`src/rtl/mmio_console.sv`:
```
// mmio_console: snoops stores on data write port 1 and turns writes to the
// character, decimal and halt/report ports into an ASCII byte stream.
// Decimal values are converted by repeated subtraction of powers of ten and
// always printed as 10 right-justified, space-padded characters. The halt
// store prints the sampled cycle count followed by " clks\n", waits for the
// stream to drain completely and then raises a sticky halt flag.
module mmio_console #(
    parameter int          FIFO_DEPTH = 16,
    parameter logic [31:0] ADDR_CHAR  = 32'h0000_0000,
    parameter logic [31:0] ADDR_DEC   = 32'h0000_0004,
    parameter logic [31:0] ADDR_HALT  = 32'h0000_0008
) (
    input  logic        i_clk,
    input  logic        i_reset,
    input  logic [31:0] i_dwaddr,
    input  logic [31:0] i_dwdata,
    input  logic        i_dwe,
    input  logic [31:0] i_cycle_cnt,
    output logic        o_stall,
    output logic [7:0]  o_out_byte,
    output logic        o_out_valid,
    input  logic        i_out_ready,
    output logic        o_busy,
    output logic        o_halt
);

    localparam int AW = $clog2(FIFO_DEPTH);

    typedef enum logic [2:0] {
        S_IDLE,
        S_DEC,
        S_DPUSH,
        S_STR,
        S_DRAIN,
        S_HALTED
    } state_t;

    // Powers of ten used by the subtract-and-count conversion; k = 9 is the
    // most significant position a 32-bit unsigned value can occupy.
    function automatic logic [31:0] pow10(input logic [3:0] k);
        logic [31:0] p;
        case (k)
            4'd0:    p = 32'd1;
            4'd1:    p = 32'd10;
            4'd2:    p = 32'd100;
            4'd3:    p = 32'd1000;
            4'd4:    p = 32'd10000;
            4'd5:    p = 32'd100000;
            4'd6:    p = 32'd1000000;
            4'd7:    p = 32'd10000000;
            4'd8:    p = 32'd100000000;
            4'd9:    p = 32'd1000000000;
            default: p = 32'd0;
        endcase
        return p;
    endfunction

    // Suffix appended after the cycle-count report: " clks\n".
    function automatic logic [7:0] clks_char(input logic [2:0] idx);
        logic [7:0] c;
        case (idx)
            3'd0:    c = 8'h20;
            3'd1:    c = 8'h63;
            3'd2:    c = 8'h6C;
            3'd3:    c = 8'h6B;
            3'd4:    c = 8'h73;
            3'd5:    c = 8'h0A;
            default: c = 8'h00;
        endcase
        return c;
    endfunction

    // FSM and conversion registers
    state_t      r_state;
    logic [31:0] r_value;
    logic [3:0]  r_k;
    logic [3:0]  r_digit;
    logic        r_seen;
    logic        r_report;
    logic [2:0]  r_str_idx;
    logic        r_halt;

    // FIFO storage, pointers (one extra wrap bit) and registered head byte
    logic [7:0]  r_mem [FIFO_DEPTH];
    logic [AW:0] r_wptr;
    logic [AW:0] r_rptr;
    logic [7:0]  r_out_byte;

    // Combinational next values and handshake terms
    state_t      w_state_next;
    logic [31:0] w_value_next;
    logic [3:0]  w_k_next;
    logic [3:0]  w_digit_next;
    logic        w_seen_next;
    logic        w_report_next;
    logic [2:0]  w_str_idx_next;
    logic        w_halt_next;

    logic        w_hit;
    logic        w_accept;
    logic        w_empty;
    logic        w_full;
    logic        w_pop;
    logic        w_push;
    logic [7:0]  w_push_data;
    logic        w_can_push;
    logic [31:0] w_pow;
    logic [AW:0] w_wptr_next;
    logic [AW:0] w_rptr_next;
    logic [7:0]  w_head_next;

    // Address decode, FIFO status and the back-pressure seen by the core.
    // The core is only ever stalled on stores that hit one of our ports.
    always_comb begin
        w_hit      = i_dwe && ((i_dwaddr == ADDR_CHAR) ||
                               (i_dwaddr == ADDR_DEC)  ||
                               (i_dwaddr == ADDR_HALT));
        w_empty    = (r_wptr == r_rptr);
        w_full     = (r_wptr[AW] != r_rptr[AW]) &&
                     (r_wptr[AW-1:0] == r_rptr[AW-1:0]);
        w_pop      = !w_empty && i_out_ready;
        w_can_push = !w_full || w_pop;
        w_stall_calc();
        w_accept   = w_hit && !o_stall;
        w_pow      = pow10(r_k);
    end

    function automatic void w_stall_calc();
        o_stall = w_hit && ((r_state != S_IDLE) || w_full || r_halt);
    endfunction

    // Next-state logic: decodes accepted stores in IDLE, runs the digit
    // conversion, emits the report suffix and waits for the drain before halt.
    always_comb begin
        w_state_next   = r_state;
        w_value_next   = r_value;
        w_k_next       = r_k;
        w_digit_next   = r_digit;
        w_seen_next    = r_seen;
        w_report_next  = r_report;
        w_str_idx_next = r_str_idx;
        w_halt_next    = r_halt;
        w_push         = 1'b0;
        w_push_data    = 8'h00;

        case (r_state)
            S_IDLE: begin
                if (w_accept) begin
                    if (i_dwaddr == ADDR_CHAR) begin
                        w_push      = 1'b1;
                        w_push_data = i_dwdata[7:0];
                    end else if (i_dwaddr == ADDR_DEC) begin
                        w_value_next  = i_dwdata;
                        w_k_next      = 4'd9;
                        w_digit_next  = 4'd0;
                        w_seen_next   = 1'b0;
                        w_report_next = 1'b0;
                        w_state_next  = S_DEC;
                    end else begin
                        w_push        = 1'b1;
                        w_push_data   = 8'h0A;
                        w_value_next  = i_cycle_cnt;
                        w_k_next      = 4'd9;
                        w_digit_next  = 4'd0;
                        w_seen_next   = 1'b0;
                        w_report_next = 1'b1;
                        w_state_next  = S_DEC;
                    end
                end
            end

            S_DEC: begin
                if (r_value >= w_pow) begin
                    w_value_next = r_value - w_pow;
                    w_digit_next = r_digit + 4'd1;
                end else begin
                    w_state_next = S_DPUSH;
                end
            end

            S_DPUSH: begin
                if (w_can_push) begin
                    w_push = 1'b1;
                    if ((r_digit == 4'd0) && !r_seen && (r_k != 4'd0)) begin
                        w_push_data = 8'h20;
                    end else begin
                        w_push_data = {4'h3, r_digit};
                    end
                    if (r_digit != 4'd0) begin
                        w_seen_next = 1'b1;
                    end
                    w_digit_next = 4'd0;
                    if (r_k != 4'd0) begin
                        w_k_next     = r_k - 4'd1;
                        w_state_next = S_DEC;
                    end else if (r_report) begin
                        w_str_idx_next = 3'd0;
                        w_state_next   = S_STR;
                    end else begin
                        w_state_next = S_IDLE;
                    end
                end
            end

            S_STR: begin
                if (w_can_push) begin
                    w_push      = 1'b1;
                    w_push_data = clks_char(r_str_idx);
                    if (r_str_idx == 3'd5) begin
                        w_state_next = S_DRAIN;
                    end else begin
                        w_str_idx_next = r_str_idx + 3'd1;
                    end
                end
            end

            S_DRAIN: begin
                if (w_empty) begin
                    w_halt_next  = 1'b1;
                    w_state_next = S_HALTED;
                end
            end

            S_HALTED: begin
                w_state_next = S_HALTED;
            end

            default: begin
                w_state_next = S_IDLE;
            end
        endcase
    end

    // FSM state register; reset aborts any conversion in progress.
    always_ff @(posedge i_clk) begin
        if (i_reset) begin
            r_state   <= S_IDLE;
            r_value   <= 32'd0;
            r_k       <= 4'd0;
            r_digit   <= 4'd0;
            r_seen    <= 1'b0;
            r_report  <= 1'b0;
            r_str_idx <= 3'd0;
            r_halt    <= 1'b0;
        end else begin
            r_state   <= w_state_next;
            r_value   <= w_value_next;
            r_k       <= w_k_next;
            r_digit   <= w_digit_next;
            r_seen    <= w_seen_next;
            r_report  <= w_report_next;
            r_str_idx <= w_str_idx_next;
            r_halt    <= w_halt_next;
        end
    end

    // Next FIFO pointers and the byte that will sit at the head after this
    // edge. When the new head slot is the one being written right now, the
    // push data is forwarded so out_byte is valid together with out_valid.
    always_comb begin
        w_wptr_next = r_wptr + {{AW{1'b0}}, w_push};
        w_rptr_next = r_rptr + {{AW{1'b0}}, w_pop};
        if (w_rptr_next == w_wptr_next) begin
            w_head_next = r_out_byte;
        end else if (w_rptr_next == r_wptr) begin
            w_head_next = w_push_data;
        end else begin
            w_head_next = r_mem[w_rptr_next[AW-1:0]];
        end
    end

    // FIFO pointers and registered head byte; reset discards all contents.
    always_ff @(posedge i_clk) begin
        if (i_reset) begin
            r_wptr     <= '0;
            r_rptr     <= '0;
            r_out_byte <= 8'h00;
        end else begin
            r_wptr     <= w_wptr_next;
            r_rptr     <= w_rptr_next;
            r_out_byte <= w_head_next;
        end
    end

    // FIFO storage array; pushes are already gated so a full FIFO is never
    // overwritten unless the head is popped on the same edge.
    always_ff @(posedge i_clk) begin
        if (w_push) begin
            r_mem[r_wptr[AW-1:0]] <= w_push_data;
        end
    end

    assign o_out_byte  = r_out_byte;
    assign o_out_valid = !w_empty;
    assign o_busy      = (r_state != S_IDLE) || !w_empty;
    assign o_halt      = r_halt;

endmodule
```
`config.mk`:
```
export PLATFORM = asap7
export DESIGN_NAME = mmio_console
export DESIGN_NICKNAME = d
export VERILOG_FILES = /design/src/rtl/mmio_console.sv
export SDC_FILE = /design/constraint.sdc
export NUM_CORES = 1
export LEC_CHECK = 0
export ABC_AREA = 1
export CAP_MARGIN = 20
export CORE_ASPECT_RATIO = 1.75
export CORE_MARGIN = 1
export CORE_UTILIZATION = 56
export CORNER = TC
export DETAILED_ROUTE_END_ITERATION = 7
export DONT_BUFFER_PORTS = 1
export HOLD_SLACK_MARGIN = 3.0
export PLACE_DENSITY_LB_ADDON = 0.05
export SLEW_MARGIN = 10
export SYNTH_ARGS = -nofsm -noshare
export SYNTH_HDL_FRONTEND = slang
export SYNTH_SLANG_ARGS = --single-unit
```
`constraint.sdc`:
```
# times in ps, capacitances in fF
create_clock -name i_clk -period 413 [get_ports i_clk]
set_clock_uncertainty 20 [all_clocks]
set_input_delay 41.3 -clock i_clk [delete_from_list [all_inputs] [get_ports i_clk]]
set_output_delay 41.3 -clock i_clk [all_outputs]
set_load 1 [all_outputs]
```
==> results of run 1 <==
-- timing repair --
action                                  4_1_cts  5_1_grt
gates cloned                                  6       11
gates resized for setup                      39      112
endpoints found under the hold margin       106       37
endpoints found under the setup margin       74      135
pin swaps                                    50       39
setup buffers                                21       18
hold buffers                                 90       56
-- cell usage after synthesis, types with 3 or more instances --
cell | count | area share [%]
AND2x2 | 63 | 2.5
BUFx6f | 3 | 0.20
NAND2x1 | 126 | 5.0
NOR2x2 | 5 | 0.33
XNOR2x2 | 33 | 2.4
OR3x1 | 11 | 0.43
AOI21x1 | 144 | 7.6
DFFHQNx1 | 218 | 29
BUFx3 | 33 | 1.3
NAND2x2 | 7 | 0.46
OR2x2 | 3 | 0.12
AO21x1 | 240 | 9.5
AO221x1 | 3 | 0.20
XOR2x2 | 35 | 2.5
BUFx2 | 66 | 2.2
NOR3x1 | 5 | 0.36
OA211x2 | 6 | 0.32
AOI22x1 | 3 | 0.20
OAI22x1 | 3 | 0.20
OAI21x1 | 156 | 8.2
BUFx4f | 3 | 0.16
NAND3x2 | 5 | 0.66
INVx1 | 244 | 4.8
OA21x2 | 46 | 2.1
INVx2 | 9 | 0.24
AND3x1 | 43 | 1.7
NAND3x1 | 86 | 6.2
NOR2x1 | 254 | 10
-- cell families (layout without fill, tap and decap cells) --
family,count (synthesis),count (layout)
buf+inv,362,671
compound gates,610,610
xor+xnor,70,70
flops,218,218
simple gates,613,614
fa+ha+maj,1,1
-- power breakdown --
group	internal, mW	leakage (nW)	switching [mW]
registers	0.778	47.4	0.0669
logic	1.25	228	1.41
clock network	0.227	7.26	0.233
-- area by class of cell --
class	count	area share [%]
inverters	254	4.26
multi-input cells	1295	53.8
clock buffers	17	1.63
well taps	194	2.11
flip-flops and latches	218	23.7
repair buffers	396	14.3
clock inverters	4	0.158
-- worst register-to-register path, delay by kind of cell (launching register included) --
family | cells | stage delay, ps
AOI/OAI and AO/OA | 7 | 132
xor gates and xnor gates | 1 | 43
buffers and inverters | 1 | 43
DFF | 1 | 59
and+or+nand+nor | 6 | 123
-- metal layers --
| layer | global-route usage (%) | up-vias | share of wire, % |
|---|---|---|---|
| M1 | - | 6654 | - |
| M2 | 23.6 | 9186 | 29 |
| M3 | 35.0 | 766 | 60 |
| M4 | 1.81 | 162 | 6.2 |
| M5 | 4.18 | 2 | 4.7 |
| M6 | 0 | 2 | 0 |
| M7 | 0 | - | 0 |
-- flip-flops by register name (all words and copies together), names as in the netlist --
register    count
o_halt          1
o_out_byte      8
r_digit         4
r_k             4
r_mem         128
r_report        1
r_rptr          5
r_seen          1
r_state         3
r_str_idx       3
r_value        32
r_wptr          5
w_pow          23
-- through the flow --
stage	utilization [%]	hold slack, ps	setup TNS, ps	power (mW)	setup slack, ps
4_1_cts	65.1	-65.3	-621	3.86	-20.6
6_report	68.3	5.73	-784	3.96	-23.9
3_3_place_gp	61.1	23.7	-670	3.25	-20.6
5_1_grt	68.3	3.87	-2270	4.08	-40.1
2_1_floorplan	-	36.4	-782	2.86	-21.0
3_5_place_dp	61.1	24.0	-845	3.27	-23.3
-- how the worst max path moves through the flow --
stage | end | startpoint | slack (ps) | depth (start not counted)
detailed placement | o_out_byte[7] | r_rptr[3] | -23 | 15
floorplan | o_out_byte[6] | r_rptr[2] | -21 | 15
CTS | r_value[22] | w_pow[0] | -21 | 17
global route | r_value[3] | w_pow[0] | -40 | 18
finish | o_out_byte[4] | r_wptr[3] | -24 | 15
global placement | o_out_byte[7] | r_rptr[3] | -21 | 15
==> metrics.md, run 1 <==
| Metric | Value |
|---|---|
| Outcome | `complete, but fails checks` |
| Failing checks | `negative setup slack` |
| Crit-path most repeated cell | `AOI21x1` |
| Worst Hold Class | `in2reg` |
| Io pins | `112` |
| Placed instance area | `240 sq um` |
| WL M2 | `1.66 mm` |
| Clock sinks | `218` |
| CP max stage delay | `59 ps` |
| Initial Utilization | `56.4%` |
| Power Density | `14800 nW/um^2` |
| WHS Path Cells | `5` |
| Main combinational cell family by area after synthesis | `compound AO/OA/AOI/OAI gates` |
| Final instance area | `268 sq um` |
| RePlAce Congestion | `0.648` |
| Worst path required time | `457 ps` |
| Multi-input gate area | `144 sq um` |
| Drt total wl | `5.78 mm` |
| Setup violators final | `68` |
| Synthesized-area fraction occupied by adder cells | `0.0920%` |
| Mapped Avg Cell Area | `0.118 sq um` |
| Crit end category | `flop` |
| Final Cycle Share | `106%` |
| Final net count | `2279` |
| Worst Hold Launch | `i_dwdata[21]` |
| Fillcell total | `2165` |
| # port buffers | `0` |
| Vias in the first global route | `15702` |
| Synth Instances | `1874` |
| Max IR drop VDD | `0.00577 V` |
| Clock-pin slew on the worst setup and hold paths | `20 ps` |
| TritonCTS clock tree | `built` |
| Most frequent cells in the layout | `AO21x1, INVx1, DFFHQNx1` |
| LEAKAGE | `283 nW` |
| Syn nets | `1975` |
| Sum of buffers and inverters on the critical path | `1` |
| Fraction of final layout cells sized beyond drive strength 1 | `33.6%` |
| Via/cell ratio | `7.05` |
| Wire per inst | `2.43 um` |
| Total grt overflow | `0` |
| Crit Path Class | `reg2reg` |
| Ant. Diodes | `0` |
| Largest net degree at the start of global routing | `38` |
| M3 wire len | `3.49 mm` |
| Global-route wire length before repair | `8.19 mm` |
| Die area | `483 sq um` |
| Die X | `17.0 um` |
| Crit path launch type | `flop` |
| Worst-margin pin slew | `208 ps` |
| Std-Cell Rows | `97` |
| Placed cells | `2159` |
| Die Height | `28.3 um` |
| Iter 0 DRT Violations | `291` |
| Number of H-tree levels | `1` |
| Final Non-Filler Cells | `2378` |
| FF+latch count, synth | `218` |
| Worst hold endpoint | `r_value[21]` |
| CTS Root Cell | `BUFx8` |
| Number of synthesis warnings | `1` |
| Reg2reg start | `r_wptr[3]` |
| Worst skew pair latency | `85 ps` |
| Primary FF master, synth | `DFFHQNx1` |
| DRC Markers | `0` |
| Sequential share of the synthesized area | `28.7%` |
| Max stage delay cell, worst path | `DFFHQNx1` |
| Post-synthesis simple-gate area fraction | `28.1%` |
| Max Fanout on Critical Path | `8` |
| Worst path arrival time | `481 ps` |
| Xor-xnor portion of the synthesized cell area | `5.07%` |
| Dpl hpwl | `4.24 mm` |
| Max Root-Sink Buffers | `3` |
| R2R Path End | `o_out_byte[4]` |
| Synth unique cells | `43` |
| Max-slew headroom | `35.0%` |
| Total track usage | `13.7%` |
| Synthesized area | `222 sq um` |
| Final Hold Viols | `0` |
| M4 WL post-DR | `357 um` |
| Post-synthesis async set-or-reset flop share | `0%` |
| RSZ-0062 raised after global routing | `true` |
| Reg area | `63.6 sq um` |
| Area growth syn-to-layout | `21.0%` |
| Minimum clock period after layout | `437 ps` |
| Max cap viols | `0` |
| Compound-Gate Fraction of Synth Area | `28.9%` |
| Total CTS buffers | `13` |
| DR pass1 iterations | `4` |
| Reg2reg setup slack | `-24 ps` |
| Max Freq | `2.29 GHz` |
| Post-detailed-route count of antenna-violating nets | `0` |
| Commonest non-fill, non-tap cell in the layout | `AO21x1` |
| R2R cell count | `15` |
| Final WS setup | `-23.9 ps` |
| Crit-path cells | `XNOR2x2 -> NAND2x2 -> NOR2x2 -> AOI21x1 -> NAND2x2 -> NAND2x1 -> BUFx4 -> NAND2x1 -> AOI21x1 -> OAI21x1 -> AOI21x1 -> NOR2x1 -> OAI21x1 -> OAI21x1 -> AOI21x1` |
| Vias | `16772` |
| CORE AREA | `393 sq um` |
| Max Slew Vio Count | `0` |
| Delay-heaviest family, CP | `compound AO/OA/AOI/OAI gates` |
(Power assumes the default switching activity.)
==> inputs of run 2 (changes only) <==
Settings changed: REMOVE_ABC_BUFFERS set to 1.
==> metrics.md, run 2 (synthesis results as in run 1) <==
| Metric | Value |
|---|---|
| Max-slew headroom | `66.7% (+32 points)` |
| DRC Markers | `0 (unchanged)` |
| Die Height | `28.3 um (unchanged)` |
| Worst-margin pin slew | `107 ps (-101 ps)` |
| Cell-internal power | `2.22 mW (-1.2%)` |
| Post-detailed-route count of antenna-violating nets | `0 (unchanged)` |
| Minimum clock period after layout | `432 ps (-4.55 ps)` |
| Clock-pin slew on the worst setup and hold paths | `17 ps (-3 ps)` |
| Setup TNS | `-758 ps (+26.1 ps)` |
| Max IR drop VDD | `0.00654 V (+13%)` |
| Dpl hpwl | `4.51 mm (+6.3%)` |
| Max FFs per register | `128 (unchanged)` |
| Number of H-tree levels | `1 (unchanged)` |
| Clock Power Share | `11.3% (-0.3 points)` |
| Via/cell ratio | `7.20 (+2.0%)` |
| RSZ-0062 raised after global routing | `true` |
| Fin util | `67.5% (-0.79 points)` |
| Final instance area | `265 sq um (-1.2%)` |
| Drt total wl | `5.95 mm (+2.9%)` |
| Net Sw Power | `1.70 mW (-0.38%)` |
| R2R cell count | `17 (+2)` |
| Final WS setup | `-19.3 ps (+4.55 ps)` |
| Total CTS buffers | `13 (unchanged)` |
| Largest net degree at the start of global routing | `38 (unchanged)` |
| Reg area | `63.6 sq um (unchanged)` |
| Die X | `17.0 um (unchanged)` |
| Final Non-Filler Cells | `2332 (-1.9%)` |
| Multi-input gate area | `145 sq um (+0.17%)` |
| R2R Path End | `r_value[19]` |
| CORE AREA | `393 sq um (unchanged)` |
| Sequential power share | `21.5% (+0.2 points)` |
| Setup violators final | `118 (+74%)` |
| Crit Path Class | `reg2reg` |
| Fillcell total | `2153 (-0.55%)` |
| Initial Utilization | `56.4% (unchanged)` |
| Gate power share | `67.2% (about the same)` |
| Most frequent cells in the layout | `AO21x1, INVx1, DFFHQNx1` |
| Max Slew Vio Count | `0 (unchanged)` |
| RePlAce Congestion | `0.678 (+4.5%)` |
| Power Total | `3.93 mW (-0.84%)` |
| Commonest non-fill, non-tap cell in the layout | `AO21x1` |
| Final Cycle Share | `105% (-1.1 points)` |
| Max cap viols | `0 (unchanged)` |
| Reg2reg setup slack | `-19 ps (+5 ps)` |
| Final Hold Viols | `28 (+28)` |
| Ant. Diodes | `0 (unchanged)` |
| Worst path required time | `461 ps (+4 ps)` |
| LEAKAGE | `281 nW (-0.76%)` |
| TritonCTS clock tree | `built` |
| Max Root-Sink Buffers | `3 (unchanged)` |
| Die area | `483 sq um (unchanged)` |
| Vias | `16782 (+0.060%)` |
| Final net count | `2233 (-2.0%)` |
| Global-route wire length before repair | `8.60 mm (+4.9%)` |
| Critical Path End | `r_value[19]` |
| Outcome | `complete, but fails checks` |
| Crit path launch type | `flop` |
| Power Density | `14800 nW/um^2 (+0.32%)` |
| Placed instance area | `240 sq um (-0.21%)` |
| Worst Hold Class | `in2reg` |
| Max Freq | `2.31 GHz (+1.1%)` |
| Clock sinks | `218 (unchanged)` |
| Reg2reg start | `w_pow[0]` |
| Worst skew pair latency | `87 ps (about the same)` |
| Fraction of final layout cells sized beyond drive strength 1 | `32.4% (-1.2 points)` |
| CTS Root Cell | `BUFx8` |
| Hold Slack | `-60.5 ps (-66.3 ps)` |
| Vias in the first global route | `15638 (-0.41%)` |
| Worst path arrival time | `480 ps (about the same)` |
| Total track usage | `14.5% (+0.86 points)` |
| Max Fanout on Critical Path | `8 (unchanged)` |
| # port buffers | `0 (unchanged)` |
| Iter 0 DRT Violations | `282 (-3.1%)` |
| Worst Setup SP | `w_pow[0]` |
| Io pins | `112 (unchanged)` |
| Crit end category | `flop` |
| Sw Ratio | `43.4% (+0.20 points)` |
| Std-Cell Rows | `97 (unchanged)` |
| Setup WS pre-CTS | `-25.7 ps (-2.45 ps)` |
| Area growth syn-to-layout | `19.6%` |
| Failing checks | `negative hold slack, negative setup slack` |
| Total grt overflow | `0 (unchanged)` |
| DR pass1 iterations | `5 (+1)` |
| Placed cells | `2168 (+0.42%)` |
| Wire per inst | `2.55 um (+4.9%)` |
==> run 2: changes by cell type in the layout (fill, tap and decap cells not counted), moves of 3 or more <==
cell and delta:
BUFx2 -44, BUFx3 -9, BUFx6f +6, AND3x1 -5, BUFx4f +5, AND2x4 -4, AND3x4 +3, BUFx4 -3
==> run 2: power by group through the flow <==
stage | Combinational (mW) | Sequential [mW] | Clock (mW)
after floorplan | 2.00 | 0.868 | 0
after global placement | 2.45 | 0.860 | 0
after detailed placement | 2.46 | 0.861 | 0
after CTS | 2.58 | 0.839 | 0.445
after global routing | 2.72 | 0.847 | 0.461
final | 2.64 | 0.844 | 0.446
==> run 2: cell type report <==
type / count / area share (%)
multi-input combinational: 1295 / 54.5
timing repair buffer: 349 / 13.3
clock inverter: 3 / 0.110
tap: 194 / 2.13
timing repair inverter: 1 / 0.0385
clock buffer: 18 / 1.61
inverter: 254 / 4.31
sequential: 218 / 24.0
==> run 2: how the worst min path moves through the flow <==
stage / startpoint / end / slack, ps / depth (start not counted)
after detailed placement: i_reset / r_state[2] / 24 / 1
after floorplan: i_reset / o_out_byte[0] / 16 / 1
after global routing: i_reset / r_state[2] / -65 / 1
after CTS: i_reset / r_state[2] / -66 / 1
after global placement: i_reset / r_state[1] / 25 / 1
final: i_reset / r_state[1] / -61 / 1
==> run 2: repair_timing <==
| action | 4_1_cts | 5_1_grt |
|---|---|---|
| hold buffers | 93 | 2 |
| gates resized for setup | 79 | 115 |
| endpoints found under the hold margin | 104 | 45 |
| endpoints found under the setup margin | 166 | 190 |
| pin swaps | 36 | 45 |
| setup buffers | 21 | 12 |
| cloned | 11 | 9 |
==> run 2: worst max-delay path, stage by stage, from the launching register on <==
cell	delay, ps
DFFHQNx1	55
INVx1	12
NAND2x1	14
INVx1	16
FAx1	32
NAND2x1	16
INVx1	13
OAI21x1	13
OAI21x1	19
NAND2x1	16
AOI21x1	21
OAI21x1	20
NAND3x1	27
OAI21x1	20
AND2x6	40
BUFx12f	25
AO21x1	23
NOR2x1	10
==> run 2: metal layers <==
metal,wire length (um),up-vias,share of wire [%],global-route usage (%)
M4,419,137,7.0,2.60
M3,3670,809,62,37.8
M7,0,-,0,0
M2,1660,9272,28,24.7
M1,-,6564,-,-
M6,0,0,0,0
M5,197,0,3.3,3.51
==> inputs of run 3 (changes only) <==
Settings changed: CORE_UTILIZATION 56 to 40.
==> metrics.md, run 3 (synthesis results as in run 1) <==
| Metric | Value |
|---|---|
| Outcome | `complete, but fails checks` |
| Failing checks | `negative setup slack` |
| Final Hold Viols | `0 (-100%)` |
| Area growth syn-to-layout | `19.7%` |
| Max Freq | `2.33 GHz (+0.84%)` |
| Final Cycle Share | `104% (-0.87 points)` |
| # port buffers | `0 (unchanged)` |
| Worst-margin pin slew | `145 ps (+38.5 ps)` |
| Clock Power Share | `13.4% (+2.1 points)` |
| Die area | `657 sq um (+36%)` |
| DR pass1 iterations | `4 (-1)` |
| Final Non-Filler Cells | `2417 (+3.6%)` |
| Max Slew Vio Count | `0 (unchanged)` |
| R2R cell count | `17 (unchanged)` |
| Iter 0 DRT Violations | `300 (+6.4%)` |
| Max IR drop VDD | `0.00396 V (-39%)` |
| Worst Hold Class | `in2reg` |
| Cell-internal power | `2.29 mW (+2.8%)` |
| Ant. Diodes | `0 (unchanged)` |
| CORE AREA | `552 sq um (+40%)` |
| Total CTS buffers | `14 (+1)` |
| Sequential power share | `21.2% (-0.3 points)` |
| Clock sinks | `218 (unchanged)` |
| Wire per inst | `2.42 um (-5.2%)` |
| Global-route wire length before repair | `8.42 mm (-2.1%)` |
| Fraction of final layout cells sized beyond drive strength 1 | `31.1% (-1.2 points)` |
| TritonCTS clock tree | `built` |
| Io pins | `112 (unchanged)` |
| Commonest non-fill, non-tap cell in the layout | `NOR2x1` |
| Max cap viols | `0 (unchanged)` |
| Max Fanout on Critical Path | `20 (+12)` |
| Crit-path most repeated cell | `OAI21x1` |
| Most frequent cells in the layout | `NOR2x1, AO21x1, INVx1` |
| Fillcell total | `2997 (+39%)` |
| Final net count | `2280 (+2.1%)` |
| Die X | `19.8 um (+16%)` |
| RSZ-0062 raised after global routing | `true` |
| Worst path required time | `462 ps (about the same)` |
| DRC Markers | `0 (unchanged)` |
| Power Density | `14900 nW/um^2 (+0.49%)` |
| Final instance area | `266 sq um (+0.10%)` |
| Max FFs per register | `128 (unchanged)` |
| Dpl hpwl | `4.45 mm (-1.2%)` |
| CTS Root Cell | `BUFx8` |
| Std-Cell Rows | `115 (+19%)` |
| Clock-pin slew on the worst setup and hold paths | `16 ps (about the same)` |
| Initial Utilization | `40.2% (-16 points)` |
| Drt total wl | `5.84 mm (-1.8%)` |
| Crit path launch type | `flop` |
| Number of H-tree levels | `1 (unchanged)` |
| Max-slew headroom | `54.7% (-12 points)` |
| RePlAce Congestion | `0.601 (-11%)` |
| Max stage delay cell, worst path | `DFFHQNx1` |
| Vias | `16158 (-3.7%)` |
| Worst skew pair latency | `84 ps (-3 ps)` |
| Total track usage | `10.4% (-4.1 points)` |
| Total grt overflow | `0 (unchanged)` |
| WHS Path Cells | `5 (+4)` |
| Net Sw Power | `1.67 mW (-2.3%)` |
| LEAKAGE | `275 nW (-2.2%)` |
| Setup violators final | `57 (-52%)` |
| Crit Path Class | `reg2reg` |
| Crit end category | `flop` |
| Gate power share | `65.4% (-1.8 points)` |
| Crit-path cells | `INVx1 -> NAND2x1 -> INVx2 -> FAx1 -> NAND2x1 -> INVx1 -> OAI21x1 -> OAI21x1 -> NAND2x1 -> AOI21x1 -> OAI21x1 -> NAND3x1 -> OAI21x1 -> AND2x4 -> BUFx12f -> AO21x1 -> NOR2x1` |
| Final WS setup | `-15.7 ps (+3.61 ps)` |
| Placed instance area | `243 sq um (+1.5%)` |
| Via/cell ratio | `6.69 (-7.1%)` |
| Post-detailed-route count of antenna-violating nets | `0 (unchanged)` |
| Vias in the first global route | `15474 (-1.0%)` |
| Die Height | `33.2 um (+17%)` |
| Largest net degree at the start of global routing | `37 (-2.6%)` |
| Max Root-Sink Buffers | `3 (unchanged)` |
| Sw Ratio | `42.1% (-1.3 points)` |
| Hold Slack | `6.87 ps (+67.4 ps)` |
| Worst path arrival time | `477 ps (-3 ps)` |
| Setup TNS | `-435 ps (+323 ps)` |
| Power Total | `3.95 mW (+0.59%)` |
| CP max stage delay | `55 ps (about the same)` |
| Minimum clock period after layout | `429 ps (-3.61 ps)` |
| Placed cells | `2229 (+2.8%)` |
run 3: changes by cell type in the layout (fill, tap and decap cells not counted), sizes merged:
| cell | previous run | this run |
|---|---|---|
| BUF | 367 | 420 |
| INV | 258 | 255 |
| AND2 | 66 | 65 |
run 3: path summary, 6_finish.rpt:
kind | start | endpoint | slack [ps]
max | w_pow[0] | r_value[19] | -16
max reg2reg | w_pow[0] | r_value[19] | -16
min | i_dwdata[0] | r_mem[13][0] | 7
min reg2reg | r_value[6] | r_value[6] | 42
run 3: critical path: cells and delay by family (launching register included):
kind	cells	cell delay, ps
buf+inv	4	58
compound gates	6	122
simple gates	6	113
fa+ha+maj	1	32
flops	1	55
run 3: routing by layer:
layer | wire, um | part of all wire (%) | track usage (%)
M3 | 3600 | 62 | 27.2
M4 | 198 | 3.4 | 1.42
M7 | 0 | 0 | 0
M2 | 1860 | 32 | 18.0
M6 | 0 | 0 | 0
M5 | 185 | 3.2 | 2.43
run 3: what timing repair did:
action	in CTS	in global routing
hold buffers	132	2
cloned	1	9
hold endpoints to repair	91	4
pin swaps	47	33
endpoints found under the setup margin	141	152
setup buffers	11	10
run 3: power groups by stage:
stage / sequential (mW) / clock (mW) / combinational [mW]
after floorplan: 0.868 / 0 / 2.00
after global placement: 0.860 / 0 / 2.46
after detailed placement: 0.860 / 0 / 2.46
after CTS: 0.838 / 0.542 / 2.57
after global routing: 0.840 / 0.558 / 2.69
final: 0.837 / 0.531 / 2.58
run 3: stage by stage:
stage	utilization (%)	worst slack, ps
after global routing	48.1	-30.9
after floorplan	-	-546
after global placement	44.1	-26.1
after CTS	47.4	-15.5
after detailed placement	44.1	-27.5
final	48.1	-15.7
run 3: final cells by class:
cell class	count	area (sq um)	area share (%)
Clock buffer	23	5.86	2.21
Clock inverter	1	0.0729	0.0274
Inverter	254	11.5	4.31
Multi-Input combinational cell	1294	141	53.0
Sequential cell	218	63.6	23.9
Tap cell	230	6.71	2.53
Timing Repair Buffer	397	37.3	14.0
